`src/rtl/led_pattern_gen.sv`:
```
// led_pattern_gen: run-time selectable LED pattern engine with programmable step rate and pause.
// Define LED_BREATHE_EN to build the PWM breathe pattern for mode 6; otherwise mode 6 drives the LEDs off.
module led_pattern_gen #(
    parameter int CLK_FREQ = 100_000_000,
    parameter int NUM_LEDS = 8
) (
    input  logic                clk,
    input  logic                rst_n,
    input  logic [2:0]          mode,
    input  logic [31:0]         step_div,
    input  logic                pause,
    output logic [NUM_LEDS-1:0] led,
    output logic                tick
);
    localparam int PW = $clog2(NUM_LEDS + 1);
    localparam logic [PW-1:0] TOP  = PW'(NUM_LEDS - 1);
    localparam logic [PW-1:0] LTOP = PW'(NUM_LEDS);
    localparam logic [2:0] M_OFF     = 3'd0;
    localparam logic [2:0] M_BLINK   = 3'd1;
    localparam logic [2:0] M_COUNT   = 3'd2;
    localparam logic [2:0] M_KNIGHT  = 3'd3;
    localparam logic [2:0] M_ROTATE  = 3'd4;
    localparam logic [2:0] M_BAR     = 3'd5;
    localparam logic [2:0] M_BREATHE = 3'd6;
    localparam logic [2:0] M_ALL_ON  = 3'd7;

    logic [2:0]          mode_q, mode_n;
    logic [31:0]         tick_cnt, cnt_n;
    logic [PW-1:0]       pos, pos_n, level, level_n;
    logic                dir, dir_n, phase, phase_n, mode_chg, step;
    logic [NUM_LEDS-1:0] count, count_n, led_n, br_led;

    always_comb begin
        mode_chg = mode != mode_q;
        step     = !mode_chg && !pause && tick_cnt >= step_div;
        mode_n   = mode_chg ? mode : mode_q;
        cnt_n    = (mode_chg || step) ? '0 : pause ? tick_cnt : tick_cnt + 32'd1;
        // dir=1 means travelling down; each end is shown for a single step
        pos_n    = mode_chg ? '0
                 : !step ? pos
                 : mode_q == M_KNIGHT ? (dir ? (pos == '0 ? PW'(1) : pos - PW'(1))
                                             : (pos == TOP ? TOP - PW'(1) : pos + PW'(1)))
                 : mode_q == M_ROTATE ? (pos == TOP ? '0 : pos + PW'(1))
                 : pos;
        dir_n    = mode_chg ? 1'b0 : (step && mode_q == M_KNIGHT) ? (dir ? pos != '0 : pos == TOP) : dir;
        level_n  = mode_chg ? '0 : (step && mode_q == M_BAR) ? (level == LTOP ? '0 : level + PW'(1)) : level;
        count_n  = mode_chg ? '0 : (step && mode_q == M_COUNT) ? count + NUM_LEDS'(1) : count;
        phase_n  = mode_chg ? 1'b0 : (step && mode_q == M_BLINK) ? !phase : phase;
        led_n    = mode_n == M_BLINK   ? {NUM_LEDS{phase_n}}
                 : mode_n == M_COUNT   ? count_n
                 : (mode_n == M_KNIGHT || mode_n == M_ROTATE) ? NUM_LEDS'(1) << pos_n
                 : mode_n == M_BAR     ? ~({NUM_LEDS{1'b1}} << level_n)
                 : mode_n == M_BREATHE ? br_led
                 : mode_n == M_ALL_ON  ? {NUM_LEDS{1'b1}}
                 : {NUM_LEDS{1'b0}};
    end

`ifdef LED_BREATHE_EN
    logic [7:0] duty, duty_n, pwm_cnt, pwm_n;
    logic       bdir, bdir_n;

    always_comb begin
        pwm_n  = pwm_cnt + 8'd1;
        duty_n = mode_chg ? 8'd0
               : !(step && mode_q == M_BREATHE) ? duty
               : bdir ? (duty == 8'd0 ? 8'd1 : duty - 8'd1)
               : (duty == 8'hff ? 8'hfe : duty + 8'd1);
        bdir_n = mode_chg ? 1'b0 : (step && mode_q == M_BREATHE) ? (bdir ? duty != 8'd0 : duty == 8'hff) : bdir;
        br_led = {NUM_LEDS{pwm_n < duty_n}};
    end

    always_ff @(posedge clk or negedge rst_n) begin
        if (!rst_n) begin
            duty    <= '0;
            bdir    <= 1'b0;
            pwm_cnt <= '0;
        end else begin
            duty    <= duty_n;
            bdir    <= bdir_n;
            pwm_cnt <= pwm_n;
        end
    end
`else
    assign br_led = '0;
`endif

    always_ff @(posedge clk or negedge rst_n) begin
        if (!rst_n) begin
            mode_q   <= M_OFF;
            tick_cnt <= '0;
            pos      <= '0;
            dir      <= 1'b0;
            level    <= '0;
            count    <= '0;
            phase    <= 1'b0;
            led      <= '0;
            tick     <= 1'b0;
        end else begin
            mode_q   <= mode_n;
            tick_cnt <= cnt_n;
            pos      <= pos_n;
            dir      <= dir_n;
            level    <= level_n;
            count    <= count_n;
            phase    <= phase_n;
            led      <= led_n;
            tick     <= step;
        end
    end
endmodule

```
`config.mk`:
```
export PLATFORM = ihp-sg13g2
export DESIGN_NAME = led_pattern_gen
export DESIGN_NICKNAME = d
export VERILOG_FILES = /design/src/rtl/led_pattern_gen.sv
export SDC_FILE = /design/constraint.sdc
export NUM_CORES = 1
export LEC_CHECK = 0
export BUFFER_PORTS_ARGS = -buffer_cell sg13g2_buf_4
export CAP_MARGIN = 20
export CORE_UTILIZATION = 50
export DETAILED_ROUTE_END_ITERATION = 6
export PLACE_DENSITY = 0.67
export SLEW_MARGIN = 10
export SYNTH_ARGS = -nofsm -noshare
export SYNTH_HDL_FRONTEND = slang
export SYNTH_SLANG_ARGS = --single-unit
```
`constraint.sdc`:
```
create_clock -name clk -period 3.31 [get_ports clk]
set_input_delay 0.331 -clock clk [delete_from_list [all_inputs] [get_ports clk]]
set_output_delay 0.331 -clock clk [all_outputs]
set_load 0.01 [all_outputs]
```
==> results list, run 1 <==
* Result of the run: finished, violations left
- The final reports fail on max-fanout violations.
- Dividing the detail-routed wire length by the instance count gives 23.7 um.
* Synthesis Warnings: 1
* Main flop type after synthesis: sg13g2_dfrbpq_1
- Clock-pin slew was measured on the worst setup and hold paths at 0.03 ns.
- The initial antenna violation count is 0.
- Fin crit period: 2.49 ns
- The analysis attributes to net switching a power of 0.279 mW.
- Most frequent cell after synthesis: sg13g2_dfrbpq_1
- Synthesis inferred 62 register bits.
- Setup violations remaining at the end of the flow were counted as 0.
* Critical path peak fanout: 8
* Vertical extent of the die: 164 um
- Critical Path AT: 2.68 ns
* Row count: 33
- The number of max-slew violations in the final report was 0.
* Share of Yosys cell area claimed by the top area cell type: 0.367
- The analysis attributes to cell leakage a power of 488 nW.
- Cell-by-cell trace of the critical path: xor2_1 -> or4_1 -> nor2_1 -> a22oi_1 -> nand3_1 -> a221oi_1 -> buf_1 -> buf_1 -> o21ai_1 -> nand2b_1 -> nand4_1 -> nand3_1
* Period Utilization, post-route: 0.752
- Leading cell types by total area after synthesis: sg13g2_dfrbpq_1 37%, sg13g2_o21ai_1 5.2%, sg13g2_xor2_1 4.7%
- Area of combinational cells with multiple inputs: 4410 um^2
- TritonCTS built the clock tree.
* Pins over their fanout limit: 1
- In the detailed route, the total length drawn on Metal3 is 5940 um.
- Each instance of the synthesized netlist takes up on average 14.5 um^2.
* Peak supply drop: 6.01 mV
- DPL Wire Length: 11800 um
* Kind of capture point of the worst setup path: flip-flop
* Io pins: 47
* Antenna-violating nets left: 0
- Clock network fraction of total power: 0.339
- Total power divided by cell area: 192 nW/um^2
- Headroom to the max-slew limit came out at 0.801.
* Number of max-cap violations: 0
- CTS-repair resized insts: 0
* Routed Wire Length: 14600 um
* Tap Cells: 0
- The number of global-route vias before repair was 3981.
- The number of hold violations in the final report came to 0.
- PortBufs: 46
- In this run, CTS created clock tree buffers numbering 17.
* Fraction of final layout cells with drive strength greater than 1: 0.136
* Switching Fraction: 0.163
- Top achievable clock speed: 402 MHz
- At the later pin of the worst-skew pair, clock insertion delay measures 0.33 ns.
- In the routed design, unresolved DRC markers number 0.
- Mapped Cells: 569
- After synthesis the cells add up to 8270 um^2.
- Area of the die: 26800 um^2
- Sequential cell area fraction in the yosys report: 0.367
* Final net count: 656
- Slowest library cell on the worst path: sg13g2_a221oi_1
* Setup repair after global routing missed its margin: false
* Logic gate share of total power: 0.064
- Number of sinks on the clock net: 62
* Number of antenna repair diodes: 0
* Routability Congestion: 0.466
* Maximum number of pins on one net before global-route repair: 17
- The synthesized netlist contains 39 unique library cells.
- Wire length of the first global-routing pass: 24500 um
- CTS built an H-tree with a depth of 4.
- Worst hold path type: in -> reg
* Metal2 Wirelength: 8130 um
- The first TritonRoute pass finished after 4 iterations.
- After detailed routing, no signal wire sits above Metal4.
- Mean number of vias per cell: 6.45
- Die Width: 164 um
* Category of the critical setup timing path: reg -> reg
* Required time at the worst-slack endpoint: 3.50 ns
- In this design, the stage delay of the slowest critical-path cell is 0.48 ns.
- Cell chosen for the clock root: sg13g2_buf_4
- The commonest cells after synthesis are 62 x sg13g2_dfrbpq_1, 47 x sg13g2_o21ai_1, 45 x sg13g2_nand2_1.
* Worst slack at placement: 0.690 ns
- Area occupied by registers: 3040 um^2
- The share of total power dissipated in sequential elements is 0.597.
- Type of origin of the critical path: flip-flop
* Number of hold buffers added after cts: 0
* Total of fill cells in the finished design: 888
* Total Routing Usage GR: 0.0785
* Reg-to-reg setup timing slack: 0.82 ns
* Dominant cell type by area after synthesis: sg13g2_dfrbpq_1
- For the pin with the worst max-slew slack, the measured transition is 0.499 ns.
* Bufs on Longest Clock Path: 2
- Setup slack on the critical path of the routed design comes to 0.821 ns.
* Routed vias: 3985
- Final global-route overflow total: 0
- Syn Nets: 607
- The clock arrives with 0.00564 ns of skew.
* Metal4 routed wirelength: 578 um
- Once the clock tree was built, the setup fixing pass inserted 0 buffers.
- Synthesis-to-finish area growth: 7.90%
- Iteration-0 DRC Markers: 202
* Sum of negative setup slack: 0 ns
- Cell internal power was estimated by the tool at 1.44 mW.
* Core outline area: 16000 um^2
- Initial core utilization: 0.517
==> stage by stage <==
step / utilization / hold slack (ns) / total power [mW] / cell area, um^2 / std cells
after global placement: 0.533 / 0.312 / 1.14 / 8520 / 599
after floorplan: - / 0.284 / 1.09 / 8270 / 569
final: 0.558 / 0.107 / 1.71 / 8920 / 618
after detailed placement: 0.533 / 0.322 / 1.14 / 8520 / 599
after CTS: 0.558 / 0.0954 / 1.72 / 8920 / 618
after global routing: 0.558 / 0.0788 / 1.77 / 8920 / 618
==> path summary, 6_finish.rpt <==
kind                              start      endpoint  depth (start not counted)
max in group asynchronous         rst_n  tick_cnt[11]                          4
hold / removal                  mode[1]     mode_q[1]                          1
min in group asynchronous         rst_n        led[0]                          1
setup / recovery           tick_cnt[30]        led[6]                         12
hold reg to reg            tick_cnt[23]  tick_cnt[23]                          2
setup reg to reg           tick_cnt[30]        led[6]                         12
==> metal layers <==
layer,vias up,global-route usage
Metal5,-,0
Metal4,0,0.00240
Metal3,119,0.115
Metal2,1786,0.207
Metal1,2080,-
==> power by group through the flow <==
stage               sequential [mW]  clock (mW)  combinational (mW)
floorplan                      1.03           0              0.0544
global placement               1.03           0               0.108
detailed placement             1.03           0               0.110
CTS                            1.02       0.591               0.110
global route                   1.02       0.625               0.121
finish                         1.02       0.581               0.110
==> logic make-up (layout without fill, tap and decap cells) <==
| logic type | Yosys count | count (layout) | share of synthesized area |
|---|---|---|---|
| AOI/OAI and AO/OA | 86 | 86 | 0.108 |
| DFF | 62 | 62 | 0.367 |
| buffers and inverters | 80 | 129 | 0.0994 |
| xor gates and xnor gates | 46 | 46 | 0.0807 |
| and+or+nand+nor | 291 | 291 | 0.336 |
| muxes | 4 | 4 | 0.00878 |
==> area by class of cell <==
type | instances | area share
Timing Repair Buffer | 76 | 0.0992
Clock inverter | 2 | 0.00122
Inverter | 34 | 0.0209
Clock buffer | 17 | 0.0439
Sequential cell | 62 | 0.340
Multi-Input combinational cell | 427 | 0.494
==> state kept, by name (all words and copies together) (netlist names) <==
| register | cells |
|---|---|
| count | 8 |
| dir | 1 |
| led | 8 |
| level | 4 |
| mode_q | 3 |
| phase | 1 |
| pos | 4 |
| tick | 1 |
| tick_cnt | 32 |
==> worst max-delay path, delay by kind of cell (launching register included) <==
family	cells	cell delay, ns
AOI/OAI and AO/OA	3	0.67
xor gates and xnor gates	1	0.15
buffers and inverters	2	0.40
DFF	1	0.26
and+or+nand+nor	6	0.87
==> cells in the final DEF, fill, tap and decap left out <==
| master | count |
|---|---|
| sg13g2_or2_2 | 1 |
| sg13g2_and3_1 | 4 |
| sg13g2_a21oi_1 | 10 |
| sg13g2_nor2_1 | 43 |
| sg13g2_and4_2 | 2 |
| sg13g2_nor2_2 | 2 |
| sg13g2_or4_2 | 1 |
| sg13g2_a22oi_1 | 9 |
| sg13g2_nor2b_2 | 1 |
| sg13g2_nor4_1 | 7 |
| sg13g2_nor3_1 | 17 |
| sg13g2_nand2_2 | 2 |
| sg13g2_nor4_2 | 7 |
| sg13g2_xor2_1 | 27 |
| sg13g2_xnor2_1 | 19 |
| sg13g2_or2_1 | 5 |
| sg13g2_nand3_1 | 22 |
| sg13g2_nand4_1 | 26 |
| sg13g2_dfrbpq_1 | 62 |
| sg13g2_buf_1 | 30 |
| sg13g2_a21o_1 | 7 |
| sg13g2_nand2_1 | 45 |
| sg13g2_or3_1 | 2 |
| sg13g2_inv_1 | 35 |
| sg13g2_buf_4 | 47 |
| sg13g2_mux2_1 | 4 |
| sg13g2_and4_1 | 3 |
| sg13g2_and2_1 | 23 |
| sg13g2_nor3_2 | 3 |
| sg13g2_inv_2 | 1 |
| sg13g2_a221oi_1 | 13 |
| sg13g2_nor2b_1 | 24 |
| sg13g2_o21ai_1 | 47 |
| sg13g2_or4_1 | 5 |
| sg13g2_nand3b_1 | 6 |
| sg13g2_nand2b_2 | 1 |
| sg13g2_nand2b_1 | 39 |
| sg13g2_buf_8 | 16 |
Note: power is estimated with default switching activity, not from simulation.
==> run 2, diff against run 1 <==
Settings changed: ABC_AREA from default to 1, PLACE_DENSITY 0.67 to 0.68.
Clock period 3.31 ns to 2.3 ns, I/O delays scaled along.
==> results list, run 2 <==
- Critical Path Max Stage Delay: 0.22 ns
- Total of fill cells in the finished design: 753
- WHS: 0.0949 ns
- Dominant cell type by area after synthesis: sg13g2_dfrbpq_1
* Mean number of vias per cell: 5.79
* Antenna-violating nets left: 0
- Cell class contributing the biggest share of worst-path delay: buffers and inverters
* Vertical extent of the die: 156 um
- Post-Place Cell Area: 7930 um^2
- Vias in the first global route: 3656
* Initial core utilization: 0.517
- TritonCTS built the clock tree.
- Post-Place Cells: 605
- For the worst setup path, the data required time is 2.49 ns.
* Worst-case clock skew: 0.00358 ns
- Entering global routing, the biggest net connects 17 pins.
* Total power divided by cell area: 288 nW/um^2
- The register with the most flip-flops in the layout has 32 of them.
- Bufs on Longest Clock Path: 2
* Core outline area: 14100 um^2
- Peak supply drop: 6.43 mV
* Critical path peak fanout: 5
* Most frequent cell after synthesis: sg13g2_inv_1
- DPL Wire Length: 10500 um
- Global routing finished with a remaining overflow of 0.
- Wire length of the first global-routing pass: 21700 um
* Core Util, Final: 0.606
* Initial antenna violation count: 0
- In the final layout, the share of cells above drive strength 1 is 0.205.
- Number of detailed-route iterations in the first pass: 4
- Detailed-route DRC error count: 0
- Across the run, the number of max-cap violations was 0.
- For this run, the leading register cell type out of synthesis is sg13g2_dfrbpq_1.
- Period Utilization, post-route: 0.945
- Most flops, register: tick_cnt
* Setup repair after global routing missed its margin: true
* Reg-to-reg setup timing slack: 0.13 ns
- STA classifies the critical path endpoint as a flip-flop.
- Number of sinks on the clock net: 62
- Total number of H-tree levels: 4
- The share of synthesized area in the top cell type comes to 0.416.
- Cell chosen for the clock root: sg13g2_buf_4
* Most congested layer reported by global routing: Metal2
- The analysis attributes to cell leakage a power of 397 nW.
- Input and output buffers added on the ports amount to 46.
- Commonest cells after routing, fill and taps aside: 85 x sg13g2_inv_1, 76 x sg13g2_nand2_1, 65 x sg13g2_nor2_1, 58 x sg13g2_dfrbpq_1, 48 x sg13g2_buf_4
* Mapped Cells: 551
* Count of cell types in the netlist: 35
- Metal2 track demand over resource: 0.207
- Prior to clock tree synthesis, the placed netlist has a worst setup slack of 0.0435 ns.
- Cell-by-cell trace of the critical path: nand4_1 -> nor3_1 -> and4_2 -> nand3_1 -> buf_1 -> buf_1 -> buf_1 -> buf_1 -> buf_1 -> buf_1 -> buf_1 -> buf_1 -> buf_1 -> buf_1 -> buf_1 -> buf_1 -> buf_1 -> buf_1 -> buf_1 -> nand2_1 -> nand3_1 -> o21ai_1
- Counting every net in the synthesized netlist gives 589.
- Wire length per cell after detailed routing: 20.4 um
- Synthesis-to-finish area growth: 17.3%
- Setup violation total in the final timing report: 0
- The design received a total of 0 well taps at floorplan.
- Post-layout total power: 2.47 mW
* Insertion delay of the later-clocked pin in the worst-skew pair: 0.33 ns
* Non-filler instance count after layout: 648
- Sum of negative setup slack: 0 ns
* Sequential cell area fraction in the yosys report: 0.416
- Result of the run: finished, violations left
- Area occupied by registers: 3040 um^2
- The routed layout has 3753 vias.
* Most common cell after layout, fill and taps aside: sg13g2_inv_1
- Cell area after technology mapping: 7290 um^2
- Counting flops and latches in the post-synthesis netlist gives 62.
* Final net count: 686
- Buffers plus inverters on the worst setup path: 15
* Routed Wire Length: 13200 um
- Category of the critical setup timing path: reg -> reg
- Count of cell instances traversed by the critical path: 22
- Total Routing Usage GR: 0.0761
- Area of the die: 24300 um^2
- Clock tree synthesis inserted a total of 17 buffers.
* Area of combinational cells with multiple inputs: 3460 um^2
* Iteration-0 DRC Markers: 209
* Critical Path AT: 2.36 ns
- Most used standard cells in the synthesized netlist: 83 x sg13g2_inv_1, 76 x sg13g2_nand2_1, 66 x sg13g2_nor2_1
- Worst setup path startpoint: tick_cnt[9]
- The initialized floorplan defines 31 standard-cell rows.
* Pins over their fanout limit: 1
* Leading cell types by total area after synthesis: sg13g2_dfrbpq_1 42%, sg13g2_nand2_1 7.6%, sg13g2_nor2_1 6.6%
- Measured in cells, the most critical reg-to-reg path has a length of 22.
- Worst setup path endpoint: tick_cnt[22]
* Metal4 track demand over resource: 0.00188
- The final reports fail on max-fanout violations.
- Die Width: 156 um
- The number of max-slew violations in the final report is 0.
- Worst hold path type: in -> async
* CTS clk-pin slew, worst paths: 0.03 ns
* Routability Congestion: 0.468
* Final Hold Viols: 0
- For the pin with the worst max-slew slack, the measured transition is 0.351 ns.
- Fin crit period: 2.17 ns
- Post-Syn Area per Cell: 13.2 um^2
- Registers with the most flip-flops: tick_cnt (32), count (8), led (8)
- For this run, the number of Yosys warnings is 1.
- Dominant cell type by count on the critical path: sg13g2_buf_1
- Io pins: 47
- Global-route Metal3 utilization: 0.108
* Final cell area excluding filler cells: 8560 um^2
* Top achievable clock speed: 460 MHz
- Critical R2R Capture: tick_cnt[22]
* Worst slew slack as a fraction of its limit: 0.860
* Reg-to-reg critical path startpoint: tick_cnt[9]
- The number of antenna diodes in the final layout is 0.
* Type of origin of the critical path: flip-flop
- For this design, the slowest cell found on the critical path is sg13g2_dfrbpq_1.
- PnR worst setup slack: 0.127 ns
==> run 2: cell count changes in the layout (fill, tap and decap cells not counted), sizes merged, moves of 18 or more <==
cell,previous run,this run
inv,36,107
nand2b,40,9
nand2,47,94
nor2,45,75
xor2,27,1
nor3,20,38
==> run 2: cells by family after synthesis <==
logic type,after synthesis,synth area share
DFF,62,0.416
xor gates and xnor gates,7,0.0139
buffers and inverters,113,0.110
AOI/OAI and AO/OA,69,0.0937
and+or+nand+nor,300,0.365
==> run 2: metal layers <==
layer | up-vias | routed length [um]
Metal5 | - | 5
Metal4 | 2 | 491
Metal3 | 97 | 5200
Metal2 | 1630 | 7530
Metal1 | 2024 | -
==> run 2: cell type report <==
cell class	instances	share of cell area
clock buffers	17	0.0458
clock inverters	2	0.00127
inverters	105	0.0770
multi-input cells	376	0.404
flip-flops and latches	62	0.356
repair buffers	86	0.116
==> run 2: how the worst min path moves through the flow <==
stage               startpoint         to  slack, ns  depth (start not counted)
global placement        pos[3]     pos[3]       0.31                          2
floorplan              mode[0]  mode_q[0]       0.26                          0
global route             rst_n     led[6]       0.07                          1
CTS                    mode[2]  mode_q[2]      0.007                          1
detailed placement      pos[3]     pos[3]       0.32                          2
finish                   rst_n     led[6]       0.09                          1
==> run 2: where the power goes <==
group          internal, mW  switching (mW)  total [mW]
clock                 0.525           0.298       0.823
sequential             1.48         0.00846        1.49
combinational        0.0724          0.0864       0.159
==> run 2: timing repair <==
item,4_1_cts,5_1_grt
hold buffers,2,1
setup buffers,0,21
endpoints found under the hold margin,2,1
setup endpoints to repair,0,12
gates resized for setup,0,6
==> run 3, diff against run 2 <==
Settings changed: CAP_MARGIN 20 to default, PLACE_DENSITY 0.68 to 0.7.
Clock period 2.3 ns to 1.8 ns, I/O delays scaled along.
==> results list, run 3 (synthesis results as in run 2) <==
- Internal: 2.68 mW
- Final cell area excluding filler cells: 9860 um^2
* Net switching power figure: 0.541 mW
- The placed instances occupy a cell area of 8920 um^2.
- The register with the most flip-flops in the final layout is tick_cnt.
* Worst hold path type: in -> async
- Iteration-0 DRC Markers: 299
- For the worst setup path, the data arrival time is 2.25 ns.
- Category of the critical setup timing path: reg -> reg
* Fraction of final layout cells with drive strength greater than 1: 0.254
- The die covers 24300 um^2.
- Registers with the most flip-flops: tick_cnt (32), count (8), led (8)
- Fin crit period: 2.04 ns
* Required time at the worst-slack endpoint: 2.01 ns
- Total clock buffers created by CTS: 17
* Worst-case clock skew: 0.00329 ns
- Total power divided by cell area: 326 nW/um^2
- Reg-to-reg critical path startpoint: tick_cnt[31]
- Counting stages on the worst path, the most repeated cell is sg13g2_buf_1.
- WHS: 0.0532 ns
* Top achievable clock speed: 490 MHz
* Antenna-violating nets left: 0
* Tap Cells: 0
* Cell chosen for the clock root: sg13g2_buf_4
- In the routed layout, each cell is associated on average with a via count of 5.49.
* Number of detailed-route iterations in the first pass: 4
- In this run the static leakage power is 329 nW.
- Dividing the final minimum period by the clock period gives 1.13.
- Peak supply drop: 4.41 mV
* Maximum number of pins on one net before global-route repair: 17
- TritonCTS clock tree: built
- Leaving out fill and tap cells, the most frequent cells in the layout are 157 x sg13g2_buf_1, 79 x sg13g2_inv_1, 62 x sg13g2_nand2_1, 56 x sg13g2_nor2_1, 54 x sg13g2_dfrbpq_1.
- On the critical path, the stage with the largest delay is an instance of sg13g2_dfrbpq_2.
- Setup violation total in the final timing report: 24
* Vias in the first global route: 4259
* Failing checks: max-fanout violations, negative setup slack
* Non-filler instance count after layout: 786
* Final global-route overflow total: 0
- Routability Congestion: 0.468
* Worst slack at placement: -0.283 ns
- Transition time of the tightest slew-check pin: 0.291 ns
* Reg-to-reg setup timing slack: -0.24 ns
* Vertical extent of the die: 156 um
- In the detailed route, the total length drawn on Metal3 is 5750 um.
* Detailed-route DRC error count: 0
- Result of the run: finished, violations left
* DPL Wire Length: 11900 um
- Final net count: 824
* PnR worst setup slack: -0.241 ns
- Type of origin of the critical path: flip-flop
- Seq pwr share: 0.590
- Insertion delay of the later-clocked pin in the worst-skew pair: 0.33 ns
* Synthesis-to-finish area growth: 35.2%
* Total number of H-tree levels: 4
- Row count: 31
- Worst setup path startpoint: tick_cnt[31]
- Setup repair after global routing missed its margin: true
- The max-fanout violation count was 1.
- Across the run, the number of max-cap violations was 0.
- Routed Wire Length: 15500 um
* Final Hold Viols: 0
* Number of max-slew violations in the final report: 0
- The clock passes through at most 2 buffers.
- Wire length of the first global-routing pass: 25100 um
* Most common cell after layout, fill and taps aside: sg13g2_buf_1
- The initial antenna violation count came to 0.
- Wire length per cell after detailed routing: 19.7 um
* Cell class contributing the biggest share of worst-path delay: simple AND/OR/NAND/NOR gates
- Number of antenna repair diodes: 0
* Total Routing Usage GR: 0.0879
- Initial core utilization: 0.517
- Metal4 routed wirelength: 592 um
- Buffers plus inverters on the worst setup path: 7
- In this run the top signal layer used is Metal4.
- For this design the top-level I/O count stands at 47.
- Post-Place Cells: 737
- Metal2 Wirelength: 9140 um
- Worst slew slack as a fraction of its limit: 0.884
- Buffers placed on the I/O ports in this run total 46.
- Clock network fraction of total power: 0.334
- Along the worst path, the maximum fanout reaches 4.
* Critical Path Max Stage Delay: 0.20 ns
- Total of fill cells in the finished design: 706
- Number of sinks on the clock net: 62
- Of the total power, the share spent switching nets is 0.168.
- Cell-by-cell trace of the critical path: inv_4 -> nor2_2 -> a21oi_2 -> nand3b_1 -> a21oi_2 -> nand3b_1 -> nor4_2 -> nand2_2 -> nand2_2 -> nand2_2 -> inv_4 -> buf_1 -> nand3_1 -> buf_4 -> buf_1 -> o21ai_1 -> nand3_1 -> buf_1 -> buf_1 -> nor2_2 -> a21oi_2 -> nand3_1
- Core outline area: 14100 um^2
- CTS clk-pin slew, worst paths: 0.03 ns
- Number of flip-flops under the largest register name: 32
* Kind of capture point of the worst setup path: flip-flop
- From left edge to right edge, the die measures 156 um.
- The detailed router placed 4318 vias in this run.
- Of the total power, combinational logic draws 0.075.
==> run 3: cell type report <==
class                           count  area (um^2)  area share
Multi-Input combinational cell    376         3670       0.372
Clock inverter                      2         10.9     0.00110
Sequential cell                    62         3050       0.309
Inverter                          105          677      0.0686
Clock buffer                       17          392      0.0397
Timing Repair Buffer              224         2070       0.209
==> run 3: worst reg2reg max path, stage by stage (launching register included) <==
cell and delay [ns]:
sg13g2_dfrbpq_2 0.20, sg13g2_inv_4 0.03, sg13g2_nor2_2 0.03, sg13g2_a21oi_2 0.05, sg13g2_nand3b_1 0.10, sg13g2_a21oi_2 0.08
sg13g2_nand3b_1 0.16, sg13g2_nor4_2 0.17, sg13g2_nand2_2 0.09, sg13g2_nand2_2 0.05, sg13g2_nand2_2 0.07, sg13g2_inv_4 0.03
sg13g2_buf_1 0.06, sg13g2_nand3_1 0.07, sg13g2_buf_4 0.10, sg13g2_buf_1 0.07, sg13g2_o21ai_1 0.09, sg13g2_nand3_1 0.13
sg13g2_buf_1 0.11, sg13g2_buf_1 0.08, sg13g2_nor2_2 0.05, sg13g2_a21oi_2 0.04, sg13g2_nand3_1 0.04
==> run 3: through the flow <==
stage	power, mW	TNS (ns)	utilization
detailed placement	2.14	-2.78	0.632
CTS	3.22	-1.30	0.679
global route	3.32	-6.88	0.699
finish	3.22	-2.56	0.699
floorplan	2.02	0	-
global placement	2.13	-1.73	0.632
==> run 3: power by group through the flow <==
stage | sequential [mW] | clock, mW | combinational, mW
global placement | 1.91 | 0 | 0.218
floorplan | 1.92 | 0 | 0.103
detailed placement | 1.92 | 0 | 0.225
CTS | 1.90 | 1.09 | 0.232
finish | 1.90 | 1.08 | 0.243
global route | 1.90 | 1.15 | 0.267
==> run 3: worst paths after layout <==
check,endpoint,cells after the start
setup / recovery,led[5],22
hold / removal,led[5],1
setup reg to reg,led[5],22
hold reg to reg,count[2],2
max in group asynchronous,tick_cnt[2],3
min in group clk,mode_q[2],2
==> run 3: layer usage <==
metal	GRT usage	vias up
Metal1	-	2298
Metal5	0	-
Metal2	0.243	1900
Metal4	0.00169	0
Metal3	0.121	120
==> run 3: repair_timing <==
item | in CTS | in global routing
hold buffers | 2 | 0
endpoints found under the hold margin | 2 | 0
endpoints found under the setup margin | 20 | 49
gates resized for setup | 26 | 50
setup buffers | 15 | 20
pin swaps | 19 | 17
